[src/rtl/mmu_pkg.sv]
// ============================================================================
// Module : mmu_pkg
// Brief  : Shared types, constants and mask helper for the ping-pong MMU buffer.
// Rev    : 1.0  initial release
// ============================================================================
`default_nettype none

package mmu_pkg;

    typedef enum logic [1:0] {
        EMPTY = 2'd0,
        LOAD  = 2'd1,
        FULL  = 2'd2
    } bank_state_t;

    localparam int NUM_BANKS = 2;

    // Upper bound on DEPTH; callers cast the result down to their own WIDTH.
    localparam int MAX_DEPTH = 10;
    localparam int MAX_WIDTH = 2**MAX_DEPTH;

    function automatic logic [MAX_WIDTH-1:0] onehot(input logic [MAX_DEPTH-1:0] addr);
        logic [MAX_WIDTH-1:0] m;
        m       = '0;
        m[addr] = 1'b1;
        return m;
    endfunction

endpackage

`default_nettype wire

[src/rtl/mmu_bank.sv]
// ============================================================================
// Module : mmu_bank
// Brief  : One buffer bank: storage, write/read coverage masks, EMPTY/LOAD/FULL FSM.
// Rev    : 1.0  initial release
// ============================================================================
`default_nettype none

module mmu_bank
    import mmu_pkg::*;
#(
    parameter int BITWIDTH = 24,
    parameter int DEPTH    = 3
) (
    input  logic                clk,
    input  logic                rst,
    input  logic                wr_en,
    input  logic [DEPTH-1:0]    wr_addr,
    input  logic [BITWIDTH-1:0] wr_data,
    input  logic                rd_en,
    input  logic [DEPTH-1:0]    rd_addr,
    output logic [BITWIDTH-1:0] rd_data,
    output bank_state_t         state,
    output logic                fill_done,
    output logic                drain_done
);

    localparam int WIDTH = 2**DEPTH;

    bank_state_t         r_state, w_state_nx;
    logic [WIDTH-1:0]    r_wmask, r_rmask;
    logic [WIDTH-1:0]    w_wmask_nx, w_rmask_nx;
    logic [WIDTH-1:0]    w_wmask_upd, w_rmask_upd;
    logic                w_mem_we;
    logic [BITWIDTH-1:0] r_mem [WIDTH];

    assign w_wmask_upd = r_wmask | WIDTH'(onehot(MAX_DEPTH'(wr_addr)));
    assign w_rmask_upd = r_rmask | WIDTH'(onehot(MAX_DEPTH'(rd_addr)));

    always_ff @(posedge clk or posedge rst) begin
        if (rst) begin
            r_state <= EMPTY;
            r_wmask <= '0;
            r_rmask <= '0;
        end else begin
            r_state <= w_state_nx;
            r_wmask <= w_wmask_nx;
            r_rmask <= w_rmask_nx;
        end
    end

    always_comb begin
        w_state_nx = r_state;
        w_wmask_nx = r_wmask;
        w_rmask_nx = r_rmask;
        w_mem_we   = 1'b0;
        fill_done  = 1'b0;
        drain_done = 1'b0;
        case (r_state)
            EMPTY, LOAD: begin
                if (wr_en) begin
                    w_mem_we = 1'b1;
                    if (&w_wmask_upd) begin
                        w_state_nx = FULL;
                        w_wmask_nx = '0;
                        fill_done  = 1'b1;
                    end else begin
                        w_state_nx = LOAD;
                        w_wmask_nx = w_wmask_upd;
                    end
                end
            end
            FULL: begin
                if (rd_en) begin
                    if (&w_rmask_upd) begin
                        w_state_nx = EMPTY;
                        w_rmask_nx = '0;
                        drain_done = 1'b1;
                    end else begin
                        w_rmask_nx = w_rmask_upd;
                    end
                end
            end
            default: begin
                // Corrupted encoding: recover to a clean empty bank.
                w_state_nx = EMPTY;
                w_wmask_nx = '0;
                w_rmask_nx = '0;
            end
        endcase
    end

    always_ff @(posedge clk or posedge rst) begin
        if (rst) begin
            for (int i = 0; i < WIDTH; i++) r_mem[i] <= '0;
        end else if (w_mem_we) begin
            r_mem[wr_addr] <= wr_data;
        end
    end

    assign rd_data = r_mem[rd_addr];
    assign state   = r_state;

endmodule

`default_nettype wire

[src/rtl/mmu_pingpong_buf.sv]
// ============================================================================
// Module : mmu_pingpong_buf
// Brief  : Two-bank ping-pong staging buffer between WTU producer and MAC array.
//          Optional sticky error flags when MMU_PP_ERR_EN is defined.
// Rev    : 1.0  initial release
// ============================================================================
`default_nettype none

module mmu_pingpong_buf
    import mmu_pkg::*;
#(
    parameter int BITWIDTH = 24,
    parameter int DEPTH    = 3
) (
    input  logic                       clk,
    input  logic                       rst,
    input  logic                       wr_en,
    input  logic [DEPTH-1:0]           in_addr,
    input  logic signed [BITWIDTH-1:0] in_data,
    output logic                       in_ready,
    input  logic                       rd_en,
    input  logic [DEPTH-1:0]           out_addr,
    output logic signed [BITWIDTH-1:0] out_data,
    output logic                       out_ready,
    output logic                       out_bank
`ifdef MMU_PP_ERR_EN
    ,
    output logic [1:0]                 err
`endif
);

    logic                 r_wr_bank, r_rd_bank;
    logic                 w_wr_fire, w_rd_fire;
    bank_state_t          w_state   [NUM_BANKS];
    logic [BITWIDTH-1:0]  w_rd_data [NUM_BANKS];
    logic [NUM_BANKS-1:0] w_fill_done, w_drain_done;

    assign in_ready  = (w_state[r_wr_bank] != FULL);
    assign out_ready = (w_state[r_rd_bank] == FULL);
    assign out_bank  = r_rd_bank;
    assign out_data  = w_rd_data[r_rd_bank];
    assign w_wr_fire = wr_en & in_ready;
    assign w_rd_fire = rd_en & out_ready;

    for (genvar g = 0; g < NUM_BANKS; g++) begin : g_bank
        mmu_bank #(
            .BITWIDTH (BITWIDTH),
            .DEPTH    (DEPTH)
        ) u_bank (
            .clk        (clk),
            .rst        (rst),
            .wr_en      (w_wr_fire && (r_wr_bank == 1'(g))),
            .wr_addr    (in_addr),
            .wr_data    (in_data),
            .rd_en      (w_rd_fire && (r_rd_bank == 1'(g))),
            .rd_addr    (out_addr),
            .rd_data    (w_rd_data[g]),
            .state      (w_state[g]),
            .fill_done  (w_fill_done[g]),
            .drain_done (w_drain_done[g])
        );
    end

    // Pointers advance independently, so a fill and a drain in one cycle both land.
    always_ff @(posedge clk or posedge rst) begin
        if (rst) begin
            r_wr_bank <= 1'b0;
            r_rd_bank <= 1'b0;
        end else begin
            r_wr_bank <= r_wr_bank ^ (|w_fill_done);
            r_rd_bank <= r_rd_bank ^ (|w_drain_done);
        end
    end

`ifdef MMU_PP_ERR_EN
    logic [1:0] r_err;

    always_ff @(posedge clk or posedge rst) begin
        if (rst) begin
            r_err <= 2'b00;
        end else begin
            r_err <= r_err | {rd_en & ~out_ready, wr_en & ~in_ready};
        end
    end

    assign err = r_err;
`endif

endmodule

`default_nettype wire
[config.mk]
export PLATFORM = asap7
export DESIGN_NAME = mmu_pingpong_buf
export DESIGN_NICKNAME = d
export VERILOG_FILES = /design/src/rtl/mmu_pkg.sv /design/src/rtl/mmu_bank.sv /design/src/rtl/mmu_pingpong_buf.sv
export SDC_FILE = /design/constraint.sdc
export NUM_CORES = 1
export LEC_CHECK = 0
export BUFFER_PORTS_ARGS = -buffer_cell BUFx2_ASAP7_75t_R
export CORE_MARGIN = 1
export CORE_UTILIZATION = 50
export CORNER = WC
export DETAILED_ROUTE_END_ITERATION = 10
export PLACE_DENSITY = 0.68
export SLEW_MARGIN = 5
export SYNTH_ARGS = -nofsm -noshare
export SYNTH_HDL_FRONTEND = slang
export SYNTH_SLANG_ARGS = --single-unit
[constraint.sdc]
# times in ps, capacitances in fF
create_clock -name clk -period 3160 [get_ports clk]
set_input_delay 632 -clock clk [delete_from_list [all_inputs] [get_ports clk]]
set_output_delay 632 -clock clk [all_outputs]
set_load 5 [all_outputs]
[asap7_excerpts/config.mk]
# From asap7/config.mk (excerpt)
# A value set with ?= is a default, which the design's own settings replace.
export DONT_USE_CELLS          = *x1p*_ASAP7* *xp*_ASAP7*
export DONT_USE_CELLS          += SDF* ICG*
export IO_PLACER_H             ?= M4
export IO_PLACER_V             ?= M5
export PLACE_DENSITY ?= 0.60
export MIN_ROUTING_LAYER       ?= M2
export MIN_CLK_ROUTING_LAYER   ?= M4
export MAX_ROUTING_LAYER       ?= M7
[asap7_excerpts/tech.lef]
# From asap7/lef/asap7_tech_1x_201209.lef (excerpt)
LAYER M2
  TYPE ROUTING ;
  DIRECTION HORIZONTAL ;
  WIDTH 0.018 ;
  PITCH 0.045 0.036 ;
END M2
LAYER M3
  TYPE ROUTING ;
  DIRECTION VERTICAL ;
  PITCH 0.036 ;
  WIDTH 0.018 ;
END M3
LAYER M4
  TYPE ROUTING ;
  DIRECTION HORIZONTAL ;
  PITCH 0.048 ;
  WIDTH 0.024 ;
END M4
LAYER M5
  TYPE ROUTING ;
  DIRECTION VERTICAL ;
  PITCH 0.048 ;
  WIDTH 0.024 ;
END M5
LAYER M6
  TYPE ROUTING ;
  DIRECTION HORIZONTAL ;
  PITCH 0.064 ;
  WIDTH 0.032 ;
END M6
LAYER M7
  TYPE ROUTING ;
  DIRECTION VERTICAL ;
  PITCH 0.064 ;
  WIDTH 0.032 ;
  TYPE ROUTING ;
  DIRECTION VERTICAL ;
END M7
# From asap7/lef/asap7sc7p5t_28_R_1x_220121a.lef (excerpt)
SITE asap7sc7p5t
  CLASS CORE ;
  SIZE 0.054 BY 0.270 ;
END asap7sc7p5t
[asap7_excerpts/setRC.tcl]
# From asap7/setRC.tcl (excerpt)
# kohm/um and fF/um, for estimates until the routed wires are extracted.
set_layer_rc -layer M2 -resistance 4.62311E-02 -capacitance 1.84542E-01
set_layer_rc -layer M3 -resistance 3.63251E-02 -capacitance 1.53955E-01
set_layer_rc -layer M4 -resistance 2.03083E-02 -capacitance 1.89434E-01
set_layer_rc -layer M5 -resistance 1.93005E-02 -capacitance 1.71593E-01
set_layer_rc -layer M6 -resistance 1.18619E-02 -capacitance 1.76146E-01
set_layer_rc -layer M7 -resistance 1.25311E-02 -capacitance 1.47030E-01
set_wire_rc -signal -resistance 3.23151E-02 -capacitance 1.73323E-01
set_wire_rc -clock -resistance 5.13971E-02 -capacitance 1.44549E-01
[asap7_excerpts/cells.lib]
/* Excerpt of the cell library that the flow read, with its values unchanged. Cells: for some kinds
   of gate, the type with the most instances after synthesis of run 1. Some cells of the worst setup
   path after layout of run 1 are included. Some of that path's arcs have their delay table, with
   only the index points near the path's slews and loads. Where several tables fit an arc's edges,
   the slowest sets its delay; tables that set no delay on this path are left out. The other tables
   are samples, cut to their first index points. Units and nominal conditions, the same in each
   file, are given once. Other cells, attributes and tables are omitted. */
/* asap7/lib/NLDM/asap7sc7p5t_AO_RVT_SS_nldm_211120.lib.gz */
library (asap7sc7p5t_AO_RVT_SS_nldm_211120) {
  delay_model : table_lookup;
  capacitive_load_unit (1,ff);
  leakage_power_unit : "1pW";
  time_unit : "1ps";
  voltage_unit : "1V";
  nom_temperature : 100;
  nom_voltage : 0.63;
  operating_conditions (PVT_0P63V_100C) {
    process : 1;
    temperature : 100;
    voltage : 0.63;
  }
  lu_table_template (delay_template_7x7_x1) {
    variable_1 : input_net_transition;
    variable_2 : total_output_net_capacitance;
  }
  cell (AO21x1_ASAP7_75t_R) {
    area : 0.08748;
    leakage_power () {
      value : 1595.57;
    }
    pin (Y) {
      direction : output;
      function : "(A1 * A2) + (B)";
      max_capacitance : 46.08;
    }
    pin (A1) {
      direction : input;
      capacitance : 0.514506;
    }
    pin (A2) {
      direction : input;
      capacitance : 0.528252;
    }
    pin (B) {
      direction : input;
      capacitance : 0.529141;
    }
  }
  cell (AOI21x1_ASAP7_75t_R) {
    area : 0.11664;
    pin (Y) {
      direction : output;
      function : "(!A1 * !B) + (!A2 * !B)";
      max_capacitance : 23.04;
      timing () {
        related_pin : "B";
        timing_sense : negative_unate;
        timing_type : combinational;
        when : "(A1 * !A2)";
        cell_rise (delay_template_7x7_x1) {
          index_1 ("10, 20, 40, 80");
          index_2 ("0.72, 1.44, 2.88");
          values ( \
            "16.4854, 21.2389, 30.6509", \
            "19.4792, 24.1901, 33.5064", \
            "24.5949, 30.3571, 39.7861", \
            "31.1011, 38.696, 51.1951" \
          );
        }
      }
    }
    pin (A1) {
      direction : input;
      capacitance : 1.02945;
    }
    pin (A2) {
      direction : input;
      capacitance : 0.885352;
    }
    pin (B) {
      direction : input;
      capacitance : 1.06635;
    }
  }
}
/* asap7/lib/NLDM/asap7sc7p5t_INVBUF_RVT_SS_nldm_220122.lib.gz */
library (asap7sc7p5t_INVBUF_RVT_SS_nldm_211120) {
  lu_table_template (delay_template_7x7_x1) {
    variable_1 : input_net_transition;
    variable_2 : total_output_net_capacitance;
  }
  cell (BUFx2_ASAP7_75t_R) {
    area : 0.0729;
    leakage_power () {
      value : 1885.9;
    }
    pin (Y) {
      direction : output;
      function : "A";
      max_capacitance : 92.16;
      timing () {
        related_pin : "A";
        timing_sense : positive_unate;
        timing_type : combinational;
        cell_fall (delay_template_7x7_x1) {
          index_1 ("40, 80, 160");
          index_2 ("23.04, 46.08, 92.16");
          values ( \
            "94.9252, 150.788, 262.339", \
            "106.827, 162.144, 273.686", \
            "122.853, 178.479, 288.892" \
          );
        }
      }
    }
    pin (A) {
      direction : input;
      capacitance : 0.5065;
    }
  }
  cell (INVx2_ASAP7_75t_R) {
    area : 0.05832;
    pin (Y) {
      direction : output;
      function : "!A";
      max_capacitance : 92.16;
      timing () {
        related_pin : "A";
        timing_sense : negative_unate;
        timing_type : combinational;
        cell_fall (delay_template_7x7_x1) {
          index_1 ("80, 160, 320");
          index_2 ("11.52, 23.04, 46.08");
          values ( \
            "60.842, 88.9141, 143.928", \
            "84.1483, 119.386, 175.811", \
            "115.708, 165.692, 236.708" \
          );
        }
      }
    }
    pin (A) {
      direction : input;
      capacitance : 1.10936;
    }
  }
}
/* asap7/lib/NLDM/asap7sc7p5t_OA_RVT_SS_nldm_211120.lib.gz */
library (asap7sc7p5t_OA_RVT_SS_nldm_211120) {
  lu_table_template (delay_template_7x7_x1) {
    variable_1 : input_net_transition;
    variable_2 : total_output_net_capacitance;
  }
  power_lut_template (power_template_7x7_x1) {
    variable_1 : input_transition_time;
    variable_2 : total_output_net_capacitance;
  }
  cell (OA211x2_ASAP7_75t_R) {
    area : 0.11664;
    pin (Y) {
      direction : output;
      function : "(A1 * B * C) + (A2 * B * C)";
      max_capacitance : 92.16;
      timing () {
        related_pin : "A2";
        timing_sense : positive_unate;
        timing_type : combinational;
        cell_fall (delay_template_7x7_x1) {
          index_1 ("160, 320");
          index_2 ("1.44, 2.88, 5.76");
          values ( \
            "88.66, 95.2225, 105.325", \
            "113.472, 120.685, 131.54" \
          );
        }
      }
      timing () {
        related_pin : "B";
        timing_sense : positive_unate;
        timing_type : combinational;
        when : "(A1 * A2 * C)";
        cell_fall (delay_template_7x7_x1) {
          index_1 ("10, 20, 40");
          index_2 ("1.44, 2.88");
          values ( \
            "54.3689, 60.5942", \
            "57.5715, 63.7942", \
            "64.5959, 70.8144" \
          );
        }
      }
    }
    pin (A1) {
      direction : input;
      capacitance : 0.452518;
    }
    pin (A2) {
      direction : input;
      capacitance : 0.481403;
    }
    pin (B) {
      direction : input;
      capacitance : 0.364942;
    }
    pin (C) {
      direction : input;
      capacitance : 0.375156;
    }
  }
  cell (OA21x2_ASAP7_75t_R) {
    area : 0.10206;
    leakage_power () {
      value : 2495.68;
    }
    pin (Y) {
      direction : output;
      function : "(A1 * B) + (A2 * B)";
      max_capacitance : 92.16;
      internal_power () {
        related_pin : "B";
        when : "(!A1 * A2)";
        rise_power (power_template_7x7_x1) {
          index_1 ("5, 10, 20");
          index_2 ("1.44, 2.88, 5.76");
          values ( \
            "0.137654, 0.143701, 0.149335", \
            "0.135728, 0.141562, 0.147293", \
            "0.132475, 0.137758, 0.143481" \
          );
        }
      }
    }
    pin (A1) {
      direction : input;
      capacitance : 0.513005;
    }
    pin (A2) {
      direction : input;
      capacitance : 0.542924;
    }
    pin (B) {
      direction : input;
      capacitance : 0.531608;
    }
  }
}
/* asap7/lib/NLDM/asap7sc7p5t_SEQ_RVT_SS_nldm_220123.lib */
library (asap7sc7p5t_SEQ_RVT_SS_nldm_220123) {
  power_lut_template (passive_power_template_7x1) {
    variable_1 : input_transition_time;
  }
  cell (DFFASRHQNx1_ASAP7_75t_R) {
    area : 0.37908;
    leakage_power () {
      value : 4004.39;
    }
    pin (QN) {
      direction : output;
      function : "IQN";
      max_capacitance : 46.08;
    }
    pin (CLK) {
      direction : input;
      capacitance : 0.433982;
      internal_power () {
        when : "(!D * !RESETN * !SETN * !QN)";
        rise_power (passive_power_template_7x1) {
          index_1 ("5, 10, 20");
          values ( \
            "0.212268, 0.210696, 0.208206" \
          );
        }
      }
    }
    pin (D) {
      direction : input;
      capacitance : 0.527811;
    }
    pin (RESETN) {
      direction : input;
      capacitance : 0.704025;
    }
    pin (SETN) {
      direction : input;
      capacitance : 1.02641;
    }
    ff (IQN,IQNN) {
      clear : "!SETN";
      clocked_on : "CLK";
      next_state : "!D";
      preset : "!RESETN";
    }
  }
}
/* asap7/lib/NLDM/asap7sc7p5t_SIMPLE_RVT_SS_nldm_211120.lib.gz */
library (asap7sc7p5t_SIMPLE_RVT_SS_nldm_211120) {
  lu_table_template (delay_template_7x7_x1) {
    variable_1 : input_net_transition;
    variable_2 : total_output_net_capacitance;
  }
  cell (NAND2x1_ASAP7_75t_R) {
    area : 0.08748;
    leakage_power () {
      value : 1019.9;
    }
    pin (Y) {
      direction : output;
      function : "(!A) + (!B)";
      max_capacitance : 46.08;
    }
    pin (A) {
      direction : input;
      capacitance : 0.924899;
    }
    pin (B) {
      direction : input;
      capacitance : 0.924444;
    }
  }
  cell (OR3x1_ASAP7_75t_R) {
    area : 0.08748;
    pin (Y) {
      direction : output;
      function : "(A) + (B) + (C)";
      max_capacitance : 46.08;
      timing () {
        related_pin : "B";
        timing_sense : positive_unate;
        timing_type : combinational;
        cell_fall (delay_template_7x7_x1) {
          index_1 ("40, 80, 160");
          index_2 ("1.44, 2.88, 5.76");
          values ( \
            "55.5064, 64.4964, 80.0209", \
            "63.2275, 72.5394, 88.192", \
            "74.3146, 83.9435, 100.062" \
          );
        }
      }
    }
    pin (A) {
      direction : input;
      capacitance : 0.549179;
    }
    pin (B) {
      direction : input;
      capacitance : 0.510903;
    }
    pin (C) {
      direction : input;
      capacitance : 0.511424;
    }
  }
}
# Word-level counts from Yosys, hierarchy flattened
# Cells that the tools add are included.
dict set report totals {
  regBits 422
  input_bits 34
  out_inout_bits 27
  word_cells 147
}
dict set report classes {
  n_lt_le_gt_ge 9
  eq_ne 12
  mux 61
  n_bitwise 18
  reduce_logical 23
}
# op n
set ops {}
lappend ops {{$bwmux W192} 2}
lappend ops {{$mux W24} 8}
lappend ops {{$bmux W24 S3} 2}
lappend ops {{$demux W24 S3} 1}
lappend ops {{$mux W8} 8}
lappend ops {{$pmux W8 S2} 4}
lappend ops {{$or A8 B8 Y8} 4}
lappend ops {{$reduce_and A8 Y1} 4}
lappend ops {{$mux W2} 14}
lappend ops {{$lt A3 B11 Y1 const B} 2}
lappend ops {{$mux W1} 18}
lappend ops {{$ne A2 B1 Y1 const B} 6}
lappend ops {{$ge A4 B4 Y1 const B} 2}
lappend ops {{$not A3 Y4} 2}
lappend ops {{$pmux W2 S2} 2}
lappend ops {{$reduce_and A2 Y1} 4}
lappend ops {{$reduce_or A2 Y1} 4}
lappend ops {{$logic_and A1 B1 Y1} 7}
lappend ops {{$demux W1 S3} 2}
lappend ops {{$eq A2 B2 Y1 const B} 3}
lappend ops {{$ge A3 B1 Y1 const B} 2}
lappend ops {{$not A1 Y1} 6}
lappend ops {{$reduce_and A3 Y1} 2}
lappend ops {{$eq A2 B1 Y1 const B} 2}
lappend ops {{7 further kinds} 12}

# Depth between registers and ports, before layout
# Gate-level depths: netlist of run 1.
dict set report depth {
  word_depth 11
  mapped_depth 9
  ltp_nobuf 5
}

# Cells and area by module
# From an unflattened synthesis of run 1, not the netlist that was laid out.
dict set report unflattened {
  cells_unflattened 1926
  hier_area_um2 308.192
}
# mod instances cells_each area_each_um2 seq_area_each_um2
set modules_own_cells {}
lappend modules_own_cells {{mmu_bank (g_bank[0].u_bank)} 1 932 151.049 79.607}
lappend modules_own_cells {{mmu_bank (g_bank[1].u_bank)} 1 918 148.847 79.607}
lappend modules_own_cells {mmu_pingpong_buf 1 76 8.296 0.758}

# Least setup slack after synthesis of run 1
# OpenSTA, ideal clock, no wires.
dict set report synth_path {
  path_type {in2out}
  start {input port out_addr[2]}
  end {output port out_data[14]}
  arrival_ps 965.9
  t_required_ps 2528.0
  setup_slack_ps 1562.1
  cell_stages 9
  path_buffers 4
  path_cell_list {BUFx6f > INVx1 > BUFx3 > OR3x1 > BUFx3 > BUFx6f > OA22x2 > OA211x2 > AOI22x1}
}
dict set report synth_between {
  elab_chain_len 7
  elab_cells_between_ends 10
  cone_classes {mux (9); bitwise (1)}
}
# item line_no
set synth_lines {}
lappend synth_lines {{start, declared} mmu_pingpong_buf.sv:22} ;# input logic [DEPTH-1:0] out_addr,
lappend synth_lines {{$not A3 Y4 (implied by the code) (*)} mmu_bank.sv:100} ;# assign rd_data = r_mem[rd_addr];
lappend synth_lines {{$bmux W24 S3} mmu_bank.sv:100}
lappend synth_lines {{$mux W24 (implied by the code) (2 in series)} mmu_bank.sv:100}
lappend synth_lines {{$mux W24 (implied by the code) (*) (3 in series)} mmu_pingpong_buf.sv:41} ;# assign out_data = w_rd_data[r_rd_bank];
lappend synth_lines {{end, declared} mmu_pingpong_buf.sv:23} ;# output logic signed [BITWIDTH-1:0] out_data,
# Mark *: on every way between the ends. The rest lies on a longest branch, timed or not. The select of a mux whose other input is x is not followed.

# Worst setup path in the final report of run 1
dict set report layout_path {
  start {input port out_addr[1]}
  end {output port out_data[0]}
}
# Same word-level chain as after synthesis.

# Cells and area after synthesis of run 1, for the excerpt's cell types
# cell n total_area_um2
set synth_cell_usage {}
lappend synth_cell_usage {OA21x2 447 45.621}
lappend synth_cell_usage {DFFASRHQNx1 422 159.972}
lappend synth_cell_usage {NAND2x1 414 36.217}
lappend synth_cell_usage {BUFx2 149 10.862}
lappend synth_cell_usage {AO21x1 64 5.599}
lappend synth_cell_usage {OA211x2 54 6.299}
lappend synth_cell_usage {OR3x1 33 2.887}
lappend synth_cell_usage {AOI21x1 10 1.166}
lappend synth_cell_usage {INVx2 1 0.058}
lappend synth_cell_usage {{other types (24)} 395 45.023}
lappend synth_cell_usage {{all cells} 1989 313.703}

# Worst setup path after layout of run 1, arc by arc
# With extracted wires. A load is pins plus wire; the timer also models wire resistance, so a delay can differ from the table's value at that load.
dict set report layout_path_start {
  path_type {in2out}
  port_arrival_ps 632.0
}
# cell arc edges wire_delay_in_ps input_slew_ps fanout load_fF arc_delay_ps
set layout_arcs {}
lappend layout_arcs {BUFx3 {A -> Y} {rise -> rise} 0.1 0.3 36 33.44 80.9}
lappend layout_arcs {BUFx3 {A -> Y} {rise -> rise} 11.8 183.7 38 35.56 131.6}
lappend layout_arcs {INVx2 {A -> Y} {rise -> fall} 9.4 189.1 20 19.79 113.6}
lappend layout_arcs {OR3x1 {B -> Y} {fall -> fall} 5.7 152.2 3 2.84 82.4}
lappend layout_arcs {BUFx2 {A -> Y} {fall -> fall} 0.1 43.7 26 30.84 109.7}
lappend layout_arcs {OA211x2 {A2 -> Y} {fall -> fall} 9.8 177.4 1 0.41 86.6}
lappend layout_arcs {OA211x2 {B -> Y} {fall -> fall} 0.0 23.1 1 1.22 57.7}
lappend layout_arcs {AOI21x1 {B -> Y} {fall -> rise} 0.1 25.0 1 1.21 24.1}
lappend layout_arcs {BUFx2 {A -> Y} {rise -> rise} 0.2 32.7 1 5.24 47.1}
dict set report layout_capture {
  arrival_ps 1403.6
  t_required_ps 2528.0
  setup_slack_ps 1124.4
}

==> metrics.md, run 1 <==
| Metric | Value |
|---|---|
| Pre-CTS setup slack | 1154 ps |
| Power per standard cell area | 1600 nW/µm² |
| Buf+Inv Stages, Crit Path | 5 |
| CTS Root Cell | BUFx8 |
| Pin count of the biggest net entering global routing | 85 |
| Non-Filler Instances | 2552 |
| Postcts setup bufs | 0 |
| Multi-input logic area | 138 µm² |
| Maxcap violations | 0 |
| Clk sinks | 422 |
| First-pass GRT wire length | 12100 µm |
| Final ANT Viol Nets | 0 |
| FP Rows | 92 |
| Initial core utilization | 50.5% |
| Sequential fraction of the synthesis area | 51.0% |
| Most common cell after layout, fill and taps aside | OA21x2 |
| Synth Instances | 1989 |
| Crit-path cells | BUFx3, BUFx3, INVx2, OR3x1, BUFx2, OA211x2, OA211x2, AOI21x1, BUFx2 |
| Routed WL | 8260 µm |
| Period minus WS final | 2036 ps |
| Slowest CP cell | BUFx3 |
| Fin worst setup slack | 1124 ps |
| Startpoint Class | input port |
| Arrival @ worst endpoint | 1404 ps |
| Hold_sp | g_bank[0].u_bank.r_mem[34] |
| Final Util | 55.1% |
| Area grow syn2layout | 9.01% |
| #FFs+latches synth | 422 |
| DRT Pass-1 Iters | 4 |
| Final instance area | 342 µm² |
| DIE WIDTH | 27.0 µm |
| Post-DP HPWL | 4900 µm |
| Vias in the first global route | 19100 |
| Status | complete, no violations |
| Routed WL per cell | 3.24 µm |
| Total gr overflow | 0 |
| Placed insts | 2505 |
| IO Pins | 61 |
| Hold buffers post-CTS | 0 |
| Tot GR Track Use | 13.4% |
| Vias per inst | 8.69 |
| Core area | 621 µm² |
| Final max-slew violation count | 0 |
| Worst slew pin tran | 292 ps |
| H-tree depth | 1 |
| CP max FO | 38 |
| Most frequent cells in the layout | 447 x OA21x2, 422 x DFFASRHQNx1, 422 x TIEHIx1 |
| Routed vias | 22200 |
| Leakage Power | 3110 nW |
| Fill cells | 3163 |
| CTS Buf Count | 26 |
| Final Wtd Congestion | 0.574 |
| Die area | 732 µm² |
| Post-route clock period utilization | 64.4% |
| DR DRC count | 0 |
| Maximum vdd drop | 0.604 mV |
| Later-pin clock latency in the skew report | 146 ps |
| Final Hold Viols | 0 |
| Unique masters post-synth | 33 |
| Reg-to-Reg Start | g_bank[1].u_bank.state[1] |
| Clk buf depth | 3 |
| Worst Setup SP | out_addr[1] |
| Die Y | 27.0 µm |
| Worst path max stage delay | 132 ps |
| Fmax | 0.491 GHz |
| Final Skew | 17.6 ps |
| Cells resized by post-CTS repair | 0 |
| Fin nets | 2383 |
| Mean Syn Cell Area | 0.158 µm² |
| CP required | 2528 ps |
| Clock Pin Slew Worst Setup and Hold Paths | 24 ps |
| Mapped Area | 314 µm² |
| CP endpoint kind | output port |
| WHS | 85.2 ps |
| Synth warn | 1 |
| Ant diodes | 0 |
| Layout cell share with drive strength beyond 1 | 35.6% |
| Final setup vio count | 0 |
| RSZ-0062 raised after global routing | false |
| Register area | 160 µm² |
| Total power | 0.546 mW |
| CTS tree | built |
| PortBufs | 60 |
| DRT iter0 DRCs | 595 |
| Worst Setup Path Type | input port to output port |
| Post-DP Area | 331 µm² |
| Max_slew headroom | 8.61% |
| Top delay family on crit path | buffers and inverters |
| Setup_tns | 0 ps |
| Min-Delay Path Class | flip-flop to flip-flop |
## sequential cells by signal, summed over array words and instances (netlist names)
signal / flops
g_bank.u_bank.r_mem: 384
g_bank.u_bank.r_rmask: 16
g_bank.u_bank.r_wmask: 16
g_bank.u_bank.state: 4
out_bank: 1
r_wr_bank: 1
## synthesized netlist by cell type
cell type / count / share of area (%)
OA21x2: 447 / 15
DFFASRHQNx1: 422 / 51
NAND2x1: 414 / 12
BUFx2: 149 / 3.5
OA22x2: 77 / 3.6
AO21x1: 64 / 1.8
OA211x2: 54 / 2.0
OAI21x1: 47 / 1.7
AND2x2: 46 / 1.3
OR2x2: 42 / 1.2
OR3x1: 33 / 0.92
BUFx3: 28 / 0.78
INVx1: 24 / 0.33
OA222x2: 18 / 1.0
OR4x1: 18 / 0.59
OAI22x1: 17 / 0.79
NOR2x1: 15 / 0.42
AOI22x1: 12 / 0.56
AOI21x1: 10 / 0.37
AND3x1: 9 / 0.25
AO32x1: 9 / 0.33
BUFx6f: 8 / 0.37
OA33x2: 8 / 0.37
AND4x1: 4 / 0.13
NAND3x1: 3 / 0.15
OA31x2: 3 / 0.21
AO22x1: 2 / 0.084
AO221x1: 1 / 0.046
INVx2: 1 / 0.019
NAND2x2: 1 / 0.046
NOR3x1: 1 / 0.051
OR5x1: 1 / 0.037
TIEHIx1: 1 / 0.014
## metal layers
metal | part of all wire (%) | up-vias | routed length, µm | GRT usage [%]
M6 | 0.012 | 3 | 1 | 0
M4 | 13 | 157 | 1040 | 2.43
M5 | 2.4 | 3 | 199 | 2.21
M7 | 0.073 | - | 6 | 0.0839
M3 | 50 | 1787 | 4120 | 27.8
M1 | - | 7196 | - | -
M2 | 35 | 13000 | 2900 | 32.9
## cell type report
type,count,share of cell area (%)
clock buffers,42,3.04
clock inverters,5,0.290
inverters,25,0.354
multi-input cells,1356,40.4
flip-flops and latches,422,46.8
well taps,184,1.57
tie cells,422,5.40
repair buffers,96,2.19
## cells by family after synthesis
group,synth area share [%]
simple gates,16.6
buf+inv,4.97
flops,51.0
compound gates,27.4
other cells,0.0139
## worst reg2reg max path: stages (launching register included)
cell         delay, ps
DFFASRHQNx1        116
INVx1               45
OR3x1               80
OR2x2              128
BUFx2              153
OA21x2              96
## where the power goes
part | switching, mW | internal (mW) | leakage, nW
clock | 0.0452 | 0.0547 | 232
combinational | 0.0687 | 0.109 | 1740
sequential | 0.0460 | 0.220 | 1150
## final timing paths
path	depth (start not counted)	slack, ps	to
setup / recovery	9	1124	out_data[0]
max in group asynchronous	4	2291	g_bank[0].u_bank.r_mem[180]
hold / removal	1	85	g_bank[0].u_bank.r_mem[34]
min in group asynchronous	2	520	g_bank[0].u_bank.r_mem[85]
hold reg to reg	1	85	g_bank[0].u_bank.r_mem[34]
setup reg to reg	5	2502	g_bank[1].u_bank.r_mem[166]
No activity file was read; power rests on OpenSTA's default activity.
==> inputs of run 2 (changes only) <==
- PLACE_DENSITY: 0.68 -> 0.71
- clock period: 3160 -> 1830 ps (I/O delays scaled with it)
==> run 2 against run 1 <==
Power grew 70%; sequential power grew 73%; hold slack gained 2.8 ps; first-iteration DRC count grew 4.7%; final cell count shrank 0.16%; global-route usage shrank 0.40 points; die area is the same; final area shrank 0.40%; sequential share of layout area grew 0.19 points; largest cell class unchanged; routed wire length shrank 2.5%; non-clock buffer count is the same.
==> metrics.md, run 2 (synthesis results as in run 1) <==
| Metric | Value |
|---|---|
| Status | complete, no violations |
| Final max-slew violation count | 0 |
| Total gr overflow | 0 |
| Post-route clock period utilization | 75.3% |
| Sequential share of power | 49.6% |
| M2 wire length | 2720 µm |
| Clock Pin Slew Worst Setup and Hold Paths | 24 ps |
| Largest registers | g_bank.u_bank.r_mem x384, g_bank.u_bank.r_rmask x16, g_bank.u_bank.r_wmask x16 |
| Power per standard cell area | 2730 nW/µm² |
| CTS Buf Count | 25 |
| Hold buffers post-CTS | 0 |
| DR WL M3 | 4100 µm |
| Tot GR Track Use | 13.0% |
| Psw | 0.275 mW |
| Initial core utilization | 50.5% |
| Maxcap violations | 0 |
| Ant diodes | 0 |
| Top reg by flops | g_bank.u_bank.r_mem |
| Arrival @ worst endpoint | 1011 ps |
| Vias in the first global route | 19000 |
| Layout cell share with drive strength beyond 1 | 35.5% |
| Period minus WS final | 1377 ps |
| Core area | 621 µm² |
| Fmax | 0.726 GHz |
| Fill cells | 3094 |
| Min-Delay Path Class | flip-flop to flip-flop |
| Worst path max stage delay | 113 ps |
| CP max FO | 42 |
| Leakage Power | 3090 nW |
| Pin count of the biggest net entering global routing | 82 |
| Final Util | 54.8% |
| Final ANT Viol Nets | 0 |
| IO Pins | 61 |
| CTS Root Cell | BUFx8 |
| Clk pwr share | 17.3% |
| First-pass GRT wire length | 11900 µm |
| Final Hold Viols | 0 |
| DR WL M4 | 1070 µm |
| DIE WIDTH | 27.0 µm |
| Register area | 160 µm² |
| Die area | 732 µm² |
| Final setup vio count | 0 |
| P_int | 0.652 mW |
| Area grow syn2layout | 8.57% |
| DRT iter0 DRCs | 623 |
| Die Y | 27.0 µm |
| Maximum vdd drop | 1.16 mV |
| Postcts setup bufs | 0 |
| Slowest CP cell | OR3x1 |
| Multi-input logic area | 138 µm² |
| CP required | 1464 ps |
| Worst slew pin tran | 269 ps |
| Final Skew | 14.5 ps |
| Max_slew headroom | 16.0% |
| Startpoint Class | input port |
| Most frequent cells in the layout | 447 x OA21x2, 422 x DFFASRHQNx1, 422 x TIEHIx1 |
| Routed WL | 8060 µm |
| Worst Setup Path Type | input port to output port |
| CP endpoint kind | output port |
| Vias per inst | 8.66 |
| Fin nets | 2382 |
| PortBufs | 60 |
| CTS tree | built |
| Routed vias | 22100 |
| Final Wtd Congestion | 0.575 |
| Later-pin clock latency in the skew report | 138 ps |
| Crit-path cells | BUFx3, BUFx3, OR3x1, BUFx2, OA22x2, OA211x2, OA211x2, AOI22x1, BUFx2 |
| Most common cell after layout, fill and taps aside | OA21x2 |
| Clk buf depth | 3 |
| DRT Pass-1 Iters | 4 |
| Top routing layer in use | M5 |
| FP Rows | 92 |
| Max reg flops | 384 |
| Switching Share | 29.6% |
| Clk sinks | 422 |
| Routed WL per cell | 3.16 µm |
| DR DRC count | 0 |
| Post-DP HPWL | 4860 µm |
| Setup_tns | 0 ps |
| Logic pwr share | 33.1% |
| H-tree depth | 1 |
| Cells resized by post-CTS repair | 0 |
| RSZ-0062 raised after global routing | false |
==> run 2: changes by cell type in the layout (fill, tap and decap cells not counted), moves of 2 or more <==
cell / before / now
BUFx2: 84 / 82
BUFx3: 12 / 9
BUFx5: 2 / 5
BUFx8: 7 / 5
INVx3: 3 / 5
INVx5: 0 / 2
==> run 2: area by class of cell <==
cell class	count	area share (%)
Sequential cell	422	47.0
Multi-Input combinational cell	1356	40.5
Tie cell	422	5.42
Clock buffer	35	2.73
Timing Repair Buffer	96	2.20
Tap cell	184	1.58
Inverter	25	0.364
Clock inverter	8	0.197
==> run 2: per-stage QoR <==
stage	worst slack, ps	power (mW)	area, µm²	hold slack, ps	cells
2_1_floorplan	443	0.734	332	80.5	2410
3_3_place_gp	475	0.763	331	85.8	2505
3_5_place_dp	471	0.767	331	86.5	2505
4_1_cts	470	0.927	341	87.9	2548
5_1_grt	444	0.955	341	89.8	2548
6_report	453	0.930	341	88.0	2548
==> run 2: final timing paths <==
| check | startpoint | end | slack [ps] | cells after the start |
|---|---|---|---|---|
| setup / recovery | out_addr[1] | out_data[20] | 453 | 9 |
| hold / removal | g_bank[0].u_bank.r_mem[34] | g_bank[0].u_bank.r_mem[34] | 88 | 1 |
| setup reg to reg | out_bank | g_bank[1].u_bank.r_rmask[0] | 1172 | 6 |
| max in group asynchronous | rst | g_bank[1].u_bank.r_mem[42] | 1143 | 4 |
| min in group asynchronous | rst | g_bank[1].u_bank.r_mem[181] | 278 | 2 |
| hold reg to reg | g_bank[0].u_bank.r_mem[34] | g_bank[0].u_bank.r_mem[34] | 88 | 1 |
==> run 2: power by group through the flow <==
| stage | logic (mW) | registers (mW) | clock network, mW |
|---|---|---|---|
| 6_report | 0.308 | 0.462 | 0.161 |
| 5_1_grt | 0.320 | 0.467 | 0.167 |
| 3_3_place_gp | 0.300 | 0.464 | 0 |
| 3_5_place_dp | 0.304 | 0.464 | 0 |
| 4_1_cts | 0.306 | 0.461 | 0.161 |
| 2_1_floorplan | 0.279 | 0.454 | 0 |
==> run 2: metal layers <==
| metal | up-vias | GRT usage (%) |
|---|---|---|
| M1 | 7191 | - |
| M2 | 12900 | 31.2 |
| M3 | 1847 | 27.4 |
| M4 | 139 | 3.04 |
| M5 | 0 | 1.71 |
| M6 | 0 | 0 |
| M7 | - | 0 |
==> run 2: worst max-delay path, delay by kind of cell <==
family	cells	cell delay, ps
AO/OA/AOI/OAI	4	190
buffers and inverters	4	319
AND/OR/NAND/NOR	1	113
==> inputs of run 3 (changes only) <==
- PLACE_DENSITY: 0.71 -> 0.68
- clock period: 1830 -> 1430 ps (I/O delays scaled with it)
==> run 3 against run 2 <==
Global-route usage is 0.22 points higher; final area is 0.32% higher; routed wire length is 1.9% higher; critical path depth is 1 lower; register-to-register slack worse by 400 ps; utilization is 0.17 points higher; critical path type unchanged; largest cell class unchanged; largest power group unchanged.
==> metrics.md, run 3 (synthesis results as in run 1) <==
| Metric | Value |
|---|---|
| Status | complete, no violations |
| Initial core utilization | 50.5% |
| First-pass GRT wire length | 12000 µm |
| Final instance area | 342 µm² |
| Top reg by flops | g_bank.u_bank.r_mem |
| Most frequent cells in the layout | 447 x OA21x2, 422 x DFFASRHQNx1, 422 x TIEHIx1 |
| DRT iter0 DRCs | 628 |
| DR DRC count | 0 |
| Hold buffers post-CTS | 0 |
| Period minus WS final | 1149 ps |
| Cell repeated most along the worst path | BUFx2 |
| CTS tree | built |
| Vias per inst | 8.62 |
| CP required | 1144 ps |
| Hold Crit Depth | 1 |
| Final Skew | 15.9 ps |
| Slowest CP cell | BUFx2 |
| PortBufs | 60 |
| Later-pin clock latency in the skew report | 142 ps |
| DIE WIDTH | 27.0 µm |
| Routed WL | 8210 µm |
| Arrival @ worst endpoint | 863 ps |
| Clk buf depth | 3 |
| RSZ-0062 raised after global routing | false |
| Postcts setup bufs | 0 |
| Setup_tns | 0 ps |
| Vias in the first global route | 18900 |
| DR WL M4 | 997 µm |
| M3 Usage GRT | 28.0% |
| Core area | 621 µm² |
| Pin count of the biggest net entering global routing | 83 |
| Final ANT Viol Nets | 0 |
| Layout cell share with drive strength beyond 1 | 35.7% |
| Most common cell after layout, fill and taps aside | OA21x2 |
| M2 wire length | 2860 µm |
| DR WL M3 | 4180 µm |
| Min-Delay Path Class | flip-flop to flip-flop |
| Fmax | 0.870 GHz |
| Die area | 732 µm² |
| Clk sinks | 422 |
| Global routing's busiest layer | M2 |
| CP endpoint kind | output port |
| Leakage Power | 3110 nW |
| H-tree depth | 1 |
| Maximum vdd drop | 1.58 mV |
| CP max FO | 30 |
| Total gr overflow | 0 |
| FP Rows | 92 |
| Ant diodes | 0 |
| Power per standard cell area | 3510 nW/µm² |
| Worst path max stage delay | 107 ps |
| Worst R2R Path Depth | 5 |
| CTS Root Cell | BUFx8 |
| Startpoint Class | input port |
| Top delay family on crit path | buffers and inverters |
| Max_slew headroom | 8.73% |
| Total power | 1.20 mW |
| CTS Buf Count | 25 |
| Routed vias | 22000 |
| Levels on crit path | 8 |
| Die Y | 27.0 µm |
| Routed WL per cell | 3.21 µm |
| GRT M2 Usage | 32.0% |
| Post-route clock period utilization | 80.4% |
| Worst slew pin tran | 292 ps |
| Area grow syn2layout | 8.92% |
| Tot GR Track Use | 13.2% |
| M4 global-route usage | 2.50% |
| Max reg flops | 384 |
| Final max-slew violation count | 0 |
| Final Hold Viols | 0 |
| Fill cells | 3111 |
| DRT Pass-1 Iters | 4 |
| Final setup vio count | 0 |
| Largest registers | g_bank.u_bank.r_mem x384, g_bank.u_bank.r_rmask x16, g_bank.u_bank.r_wmask x16 |
| IO Pins | 61 |
| Post-DP HPWL | 5050 µm |
| Cells resized by post-CTS repair | 0 |
| Fin nets | 2386 |
| Worst Setup Path Type | input port to output port |
| Final Wtd Congestion | 0.584 |
| Clock Pin Slew Worst Setup and Hold Paths | 24 ps |
| Crit-path cells | BUFx3, BUFx2, NAND3x1, BUFx2, OAI21x1, OR4x1, OA211x2, BUFx2 |
| Maxcap violations | 0 |
| Post-DP Area | 331 µm² |
| Buf+Inv Stages, Crit Path | 4 |
==> run 3: cell count changes in the layout (fill, tap and decap cells not counted), moves of 2 or more <==
cell    delta
BUFx10     +2
BUFx3      +6
BUFx5      +2
BUFx2      -5
==> run 3: final timing paths <==
path                       slack, ps                        from                     endpoint
max                              281                 out_addr[1]                 out_data[11]
min                               86  g_bank[0].u_bank.r_mem[34]   g_bank[0].u_bank.r_mem[34]
max reg2reg                      774   g_bank[1].u_bank.state[1]   g_bank[1].u_bank.r_mem[29]
min reg2reg                       86  g_bank[0].u_bank.r_mem[34]   g_bank[0].u_bank.r_mem[34]
max in group asynchronous        983                         rst   g_bank[0].u_bank.r_mem[12]
min in group asynchronous        188                         rst  g_bank[1].u_bank.r_mem[133]
==> run 3: cell type report <==
class / instances / area (µm²) / share of cell area (%)
clock buffers: 36 / 9.74 / 2.85
inverters: 25 / 1.24 / 0.363
clock inverters: 10 / 0.919 / 0.269
tie cells: 422 / 18.5 / 5.40
multi-input cells: 1356 / 138 / 40.4
well taps: 184 / 5.37 / 1.57
flip-flops and latches: 422 / 160 / 46.8
repair buffers: 100 / 7.89 / 2.31
==> run 3: report_power, final <==
part,switching [mW],leakage (nW),internal [mW]
sequential,0.104,1150,0.485
combinational,0.153,1750,0.240
clock,0.0999,225,0.115
total,0.357,3110,0.841
==> run 3: per-layer routing <==
layer,vias up,part of all wire (%)
M5,0,2.0
M7,-,0
M2,12900,35
M6,0,0
M3,1833,51
M1,7202,-
M4,146,12
==> run 3: worst reg2reg max path, delay by kind of cell (launching register included) <==
family,cells,stage delay (ps)
AND/OR/NAND/NOR,2,218
buffers and inverters,2,197
flip-flops,1,116
AO/OA/AOI/OAI,1,88
==> run 3: through the flow <==
| stage | std cells | worst slack, ps | hold WS [ps] | util, % |
|---|---|---|---|---|
| after CTS | 2555 | 285 | 85.7 | 55.0 |
| after global routing | 2555 | 267 | 88.8 | 55.0 |
| after global placement | 2509 | 291 | 85.8 | 53.3 |
| final | 2555 | 281 | 86.4 | 55.0 |
| after floorplan | 2410 | 123 | 80.5 | - |
| after detailed placement | 2509 | 285 | 84.4 | 53.3 |
